[config.mk]
export PLATFORM = asap7
export DESIGN_NAME = autoplay_sequencer
export DESIGN_NICKNAME = d
export VERILOG_FILES = /design/src/rtl/autoplay_sequencer.sv
export SDC_FILE = /design/constraint.sdc
export NUM_CORES = 1
export LEC_CHECK = 0
export BUFFER_PORTS_ARGS = -buffer_cell BUFx2_ASAP7_75t_R
export CORE_MARGIN = 2.5
export CORE_UTILIZATION = 54
export CORNER = TC
export CTS_BUF_LIST = BUFx16f_ASAP7_75t_R
export CTS_CLUSTER_SIZE = 20
export DETAILED_ROUTE_END_ITERATION = 12
export MAX_ROUTING_LAYER = M5
export PLACE_DENSITY = 0.79
export REMOVE_ABC_BUFFERS = 1
export SYNTH_ARGS = -nofsm -noshare
export SYNTH_HDL_FRONTEND = slang
export SYNTH_SLANG_ARGS = --single-unit
[constraint.sdc]
# times in ps, capacitances in fF
create_clock -name clk -period 365 [get_ports clk]
set_input_delay 36.5 -clock clk [delete_from_list [all_inputs] [get_ports clk]]
set_output_delay 36.5 -clock clk [all_outputs]
set_load 1 [all_outputs]
[src/rtl/autoplay_sequencer.sv]
// Fetches music words from the memory unit and plays each pitch for its encoded length.
// Define AUTOPLAY_SEQ_LOOP_EN to repeat the song until stop instead of ending in DONE.
module autoplay_sequencer #(
    parameter int DATA_WIDTH    = 8,
    parameter int MAX_DEPTH_BIT = 8,
    parameter int TICK_CYCLES   = 25_000_000,
    parameter int GAP_CYCLES    = 2_500_000
) (
    input  logic                     clk,
    input  logic                     rst,
    input  logic                     start,
    input  logic                     stop,
    input  logic                     pause,
    input  logic [MAX_DEPTH_BIT-1:0] song_len,
    output logic                     mem_read_en,
    output logic                     mem_read_rst,
    input  logic [DATA_WIDTH-1:0]    mem_data,
    input  logic                     mem_ready,
    output logic [4:0]               note_out,
    output logic                     note_valid,
    output logic [MAX_DEPTH_BIT-1:0] note_idx,
    output logic                     busy,
    output logic                     done
);

    typedef enum logic [2:0] {
        S_IDLE, S_REWIND, S_FETCH, S_WAIT, S_PLAY, S_GAP, S_DONE
    } state_e;

    localparam logic [31:0] TICK_W = 32'(TICK_CYCLES);
    localparam logic [31:0] GAP_W  = 32'(GAP_CYCLES);

    state_e                   state_q, state_d;
    logic [31:0]              cnt_q, cnt_d;
    logic [4:0]               pitch_q, pitch_d;
    logic [2:0]               lenc_q, lenc_d;
    logic [MAX_DEPTH_BIT-1:0] slen_q, slen_d;
    logic [MAX_DEPTH_BIT-1:0] idx_q, idx_d;
    logic [MAX_DEPTH_BIT:0]   idx_nx;
    logic [31:0]              play_lim;
    logic rd_en_q, rd_en_d, rd_rst_q, rd_rst_d;
    logic valid_q, valid_d, busy_q, busy_d, done_q, done_d;
    logic [4:0] note_q, note_d;

    assign play_lim = (32'(lenc_q) + 32'd1) * TICK_W - GAP_W;
    assign idx_nx   = {1'b0, idx_q} + (MAX_DEPTH_BIT+1)'(1);

    always_comb begin
        state_d = state_q;
        cnt_d   = cnt_q;
        pitch_d = pitch_q;
        lenc_d  = lenc_q;
        slen_d  = slen_q;
        idx_d   = idx_q;
        unique case (state_q)
            S_IDLE: begin
                if (start && !stop) begin
                    state_d = S_REWIND;
                    idx_d   = '0;
                end
            end
            S_REWIND: begin
                slen_d  = song_len;
                state_d = (song_len == '0) ? S_DONE : S_FETCH;
            end
            S_FETCH: state_d = S_WAIT;
            S_WAIT: begin
                if (mem_ready) begin
                    pitch_d = mem_data[4:0];
                    lenc_d  = mem_data[7:5];
                    cnt_d   = '0;
                    state_d = S_PLAY;
                end
            end
            S_PLAY: begin
                if (!pause) begin
                    if (cnt_q == play_lim - 32'd1) begin
                        cnt_d   = '0;
                        state_d = S_GAP;
                    end else begin
                        cnt_d = cnt_q + 32'd1;
                    end
                end
            end
            S_GAP: begin
                if (!pause) begin
                    if (cnt_q == GAP_W - 32'd1) begin
                        cnt_d = '0;
                        if (idx_nx < {1'b0, slen_q}) begin
                            idx_d   = idx_nx[MAX_DEPTH_BIT-1:0];
                            state_d = S_FETCH;
                        end else begin
`ifdef AUTOPLAY_SEQ_LOOP_EN
                            idx_d   = '0;
                            state_d = S_REWIND;
`else
                            state_d = S_DONE;
`endif
                        end
                    end else begin
                        cnt_d = cnt_q + 32'd1;
                    end
                end
            end
            S_DONE:  state_d = S_IDLE;
            default: state_d = S_IDLE;
        endcase
        if (stop && state_q != S_IDLE) state_d = S_IDLE;

        // Outputs are derived from the next state so they line up with it once registered
        rd_rst_d = (state_d == S_REWIND) || (stop && state_q != S_IDLE);
        rd_en_d  = (state_d == S_FETCH);
        busy_d   = (state_d != S_IDLE);
        done_d   = (state_d == S_DONE) ||
                   (state_q == S_GAP && state_d == S_REWIND);
        valid_d  = (state_d == S_PLAY) && (pitch_d != 5'd0) && !pause;
        note_d   = 5'd0;
        if (state_d == S_PLAY)     note_d = pitch_d;
        else if (state_d == S_GAP) note_d = pitch_q;
    end

    always_ff @(posedge clk or posedge rst) begin
        if (rst) begin
            state_q  <= S_IDLE;
            cnt_q    <= '0;
            pitch_q  <= '0;
            lenc_q   <= '0;
            slen_q   <= '0;
            idx_q    <= '0;
            rd_en_q  <= 1'b0;
            rd_rst_q <= 1'b0;
            valid_q  <= 1'b0;
            busy_q   <= 1'b0;
            done_q   <= 1'b0;
            note_q   <= '0;
        end else begin
            state_q  <= state_d;
            cnt_q    <= cnt_d;
            pitch_q  <= pitch_d;
            lenc_q   <= lenc_d;
            slen_q   <= slen_d;
            idx_q    <= idx_d;
            rd_en_q  <= rd_en_d;
            rd_rst_q <= rd_rst_d;
            valid_q  <= valid_d;
            busy_q   <= busy_d;
            done_q   <= done_d;
            note_q   <= note_d;
        end
    end

    assign mem_read_en  = rd_en_q;
    assign mem_read_rst = rd_rst_q;
    assign note_out     = note_q;
    assign note_valid   = valid_q;
    assign note_idx     = idx_q;
    assign busy         = busy_q;
    assign done         = done_q;

endmodule

# Word-level counts from Yosys, hierarchy flattened
# Index checks and enable logic that the tools add are counted.
[word_totals] output_inout_bits=18 register_bits=69 input_bits=22 wordCells=81
[op_classes] n_eq_ne=18 order_cmp=1 add_sub_neg=5 mux=25 mul=1 reduce_logical=19
[op_table] operator="$mux W32" n=5
[op_table] operator="$pmux W32 S3" n=1
[op_table] operator="$add A32 B1 Y32 const B" n=1
[op_table] operator="$eq A32 B22 Y1 const B" n=1
[op_table] operator="$eq A32 B32 Y1" n=1
[op_table] operator="$mux W8" n=4
[op_table] operator="$sub A30 B2 Y31 const B" n=1
[op_table] operator="$sub A29 B22 Y30 const B" n=1
[op_table] operator="$mux W3" n=9
[op_table] operator="$mul A4 B19 Y23 const B" n=1
[op_table] operator="$mux W5" n=4
[op_table] operator="$pmux W3 S6" n=1
[op_table] operator="$pmux W8 S2" n=1
[op_table] operator="$eq A3 B3 Y1 const B" n=5
[op_table] operator="$ne A2 B2 Y1 const B" n=6
[op_table] operator="$add A8 B1 Y9 const B" n=1
[op_table] operator="$eq A3 B2 Y1 const B" n=3
[op_table] operator="$lt A9 B8 Y1" n=1
[op_table] operator="$reduce_bool A3 Y1" n=3
[op_table] operator="$logic_not A8 Y1" n=1
[op_table] operator="$eq A3 B1 Y1 const B" n=2
[op_table] operator="$logic_and A1 B1 Y1" n=5
[op_table] operator="$reduce_and A5 Y1" n=1
[op_table] operator="$reduce_bool A5 Y1" n=1
[op_table] operator="7 further kinds" n=9

# Logic depth before layout (Yosys ltp)
[depth] ltp_word=12 ltp_mapped=10

# Worst setup path after synthesis
# OpenSTA, ideal clock, no wires.
[synth_timing] kind="register to register" from="reg cnt_q[7]" to="reg cnt_q[22]" t_required_ps=345.1 path_stages_with_launch=9 path_buffers=0 t_arrival_ps=371.4 setup_slack_ps=-26.3 period_less_slack_ps=391.3 path_cell_list="DFFASRHQNx1 > OR5x1 > OR4x1 > AO21x2 > OR3x1 > OR2x2 > OR3x1 > OAI21x1 > OA211x2"
[synth_via] elab_chain_cells=4
[synth_rtl] item="start: declaration" line="34" text="logic [31:0] cnt_q, cnt_d;"
[synth_rtl] item="start signal: assignment" line="138" text="cnt_q <= cnt_d;"
[synth_rtl] item="$add A32 B1 Y32, or another cell as far along" line="81, 101"
[synth_rtl] item="$mux W32 (on tied branches)" line="87, 77"
[synth_rtl] item="$mux W32 (on tied branches)" line="86, 76"
[synth_rtl] item="$pmux W32 S3 (*)" line="55" text="unique case (state_q)"
# Every way passes the cells marked *; elsewhere a longest branch is shown, timed or not. The select of a mux whose other input is x is not followed.
# A chain may end at the register's enable or synchronous reset.

# Worst setup path after layout
[layout_timing] from="reg cnt_q[3]" to="reg cnt_q[22]"
# Same word-level chain as after synthesis.

==> flow_metrics.tcl <==
set metrics [dict create \
    run_status "finished, violations left" \
    violations "negative setup slack" \
    gr-usage-all-layers 0.0852 \
    drt_antenna_net_count 0 \
    critical-path-slowest-cell "DFFASRHQNx1" \
    grt_overflow 0 \
    std_cell_rows 38 \
    finalMaxSlewViolations 0 \
    worstMarginPinSlew_ps 170 \
    ir_worst_vdd_mv 6.50 \
    number_of_violations_reported_at_the_end_of_detailed_routing_iteration_0 90 \
    area.growth.synth_to_final_pct 27.6 \
    timing.setup.critical_path_class "reg -> reg" \
    avgViaCountPerCell 6.95 \
    cpLargestDelayFamily "simple AND/OR/NAND/NOR gates" \
    clkSlewWorstSetupHoldPaths_ps 11 \
    setup_slack_reg_to_reg_ps -5 \
    cp_slowest_stage_delay_ps 59 \
    first_pass_iters 4 \
    r2r_cells 9 \
    synth_top_cell_by_area "DFFASRHQNx1" \
    fraction_of_final_layout_cells_with_drive_strength_greater_than_1 0.347 \
    worstHoldStart "mem_data[3]" \
    hold_path_depth 2 \
    fp.coreArea_sq_um 108 \
    worst-endpoint-arrival_ps 397 \
    filler_cell_count 543 \
    cpMostUsedCell "OR3x1" \
    fmax_mhz 2700 \
    synthMostInstantiatedCell "DFFASRHQNx1" \
    drcViolationCount 0 \
    grt_first_pass_wirelength_microns 2130 \
    path_cells "OR5x1 -> BUFx3 -> OR4x1 -> AO21x2 -> OR3x1 -> OR2x2 -> OR3x1 -> OAI21x1 -> OA211x2" \
    max-slew-margin-rel 0.468 \
    synth.lib_cells_used.distinct 37 \
    period_share 1.01 \
    hold_fix_buffers_cts 0 \
    number_of_global_route_vias_before_repair 4483 \
    timing.critical_path.from_type "flop" \
    dpl.hpwl_microns 1040 \
    drt-wirelength-per-cell_microns 1.92 \
    crit_required_ps 392 \
    fp.dieArea_sq_um 243 \
    synth.avg_cell_area_sq_um 0.137 \
    final.setup_skew_ps 5.36 \
    worst_skew_pair.late_latency_ps 48 \
    initial_core_util 0.560 \
    clk_path_buf_depth 2 \
    tritoncts_num_sinks 69 \
    seq_cells_post_synth 69 \
    holdCritPathClass "in -> reg" \
    netlist_instances 441 \
    num-nets-final 631 \
    final.min_clock_period_ps 370 \
    synth_seq_area_share 0.433 \
    syn-cell-area_sq_um 60.5 \
    ys_async_sr_fraction 1.00 \
    height_of_the_die_microns 15.6 \
    port_buffers 39 \
    routed_wirelength_microns 1330 \
    ys_dominant_reg_cell "DFFASRHQNx1" \
    area_contributors_post_synth "DFFASRHQNx1, AO21x1, NAND2x1" \
    number_of_failing_setup_endpoints_in_the_final_timing_report 7 \
    gp_congestion 0.639 \
    numCtsBuffers 9 \
    min_to "pitch_q[3]" \
    r2r-start "cnt_q[3]" \
    hold_viol 0 \
    holdWs_ps 15.8 \
    synthDominantCellAreaShare 0.433 \
    power_density_nw_per_um2 13300 \
    cap_violations 0 \
    num_antenna_cells 0 \
    synth.yosys.warnings 1 \
    critPathMaxFanout 3 \
    postLayoutSetupSlackWorst_ps -5.24 \
    dr_total_vias 4796 \
    chipWidth_microns 15.6 \
    synth_top_cells_by_count "DFFASRHQNx1, INVx1, AO21x1, NAND2x1, OR3x1" \
    endpoint_kind "flop" \
    maximum_number_of_pins_on_one_net_before_global_route_repair 37 \
    unrepaired_setup_endpoints_after_global_routing "yes" \
    cts.root.buffer_cell "BUFx16f" \
    io_pins 40 \
    ctsHtreeMaxLevel 3 \
    rr_endpoint "cnt_q[22]" \
    cts_tree "built" \
    total_power_mw 1.02 \
    cp.buffers_inverters 1 \
    power.leakage_nw 64.8 \
]
==> final cells by class <==
class / count / area, sq um / area share
multi-input cells: 302 / 30.9 / 0.401
tie cells: 69 / 3.02 / 0.0391
flip-flops and latches: 69 / 26.2 / 0.339
repair buffers: 103 / 9.00 / 0.117
clock buffers: 9 / 2.89 / 0.0374
inverters: 55 / 2.42 / 0.0314
well taps: 76 / 2.22 / 0.0287
clock inverters: 7 / 0.510 / 0.00662
==> per-stage QoR <==
stage	TNS (ps)	cells	util	setup WS [ps]	cell area, sq um
final	-12.4	690	0.714	-5.24	77.1
after global routing	-94.4	690	0.714	-11.2	77.1
after CTS	-13.9	688	0.711	-3.24	76.8
after detailed placement	-175	669	0.677	-16.5	73.1
after global placement	-84.8	669	0.677	-10.9	73.1
after floorplan	-600	495	-	-48.8	62.4
==> flip-flops by register name, indices dropped and copies added, names as in the netlist <==
register and flops:
note_idx 8, cnt_q 32, mem_read_rst 1, lenc_q 3
note_out 5, mem_read_en 1, note_valid 1, state_q 3
busy 1, pitch_q 5, done 1, slen_q 8
==> worst max path at each step <==
stage | from | end | slack (ps) | cells after the start
2_1_floorplan | lenc_q[1] | cnt_q[22] | -49 | 7
4_1_cts | cnt_q[3] | note_out[0] | -3 | 8
3_5_place_dp | cnt_q[4] | note_idx[3] | -17 | 8
3_3_place_gp | cnt_q[4] | note_idx[3] | -11 | 8
6_report | cnt_q[3] | cnt_q[22] | -5 | 9
5_1_grt | cnt_q[3] | note_out[0] | -11 | 8
==> layout by cell type, fill, tap and decap left out, types with 24 or more instances in the layout <==
| cell | count |
|---|---|
| BUFx3 | 54 |
| NAND2x1 | 35 |
| AND2x2 | 24 |
| TIEHIx1 | 69 |
| OR3x1 | 30 |
| INVx1 | 54 |
| BUFx2 | 39 |
| DFFASRHQNx1 | 69 |
| AO21x1 | 34 |
| AND3x1 | 25 |
==> routing by layer <==
| layer | global-route usage | routed length (microns) |
|---|---|---|
| M3 | 0.137 | 676 |
| M5 | 0.0259 | 66 |
| M6 | - | 0 |
| M7 | - | 0 |
| M2 | 0.141 | 468 |
| M4 | 0.0141 | 114 |
==> timing repair <==
action | in CTS | in global routing
pin swaps | 9 | 5
gates resized for setup | 1 | 6
cloned | 0 | 1
endpoints found under the setup margin | 30 | 29
setup buffers | 3 | 1
==> logic make-up after synthesis <==
| family | after synthesis | synth area share |
|---|---|---|
| AO/OA/AOI/OAI | 97 | 0.175 |
| XOR/XNOR | 18 | 0.0480 |
| adder cells (fa/ha/maj) | 1 | 0.00217 |
| buffers and inverters | 69 | 0.0569 |
| flip-flops | 69 | 0.433 |
| other | 1 | 0.000723 |
| AND/OR/NAND/NOR | 186 | 0.285 |
==> power by group <==
group	leakage [nW]	switching (mW)	total, mW	internal (mW)
clock network	5.14	0.103	0.279	0.176
logic	49.0	0.221	0.461	0.239
registers	10.6	0.0362	0.285	0.248
total	64.8	0.361	1.02	0.663
Note: power is estimated with default switching activity, not from simulation.
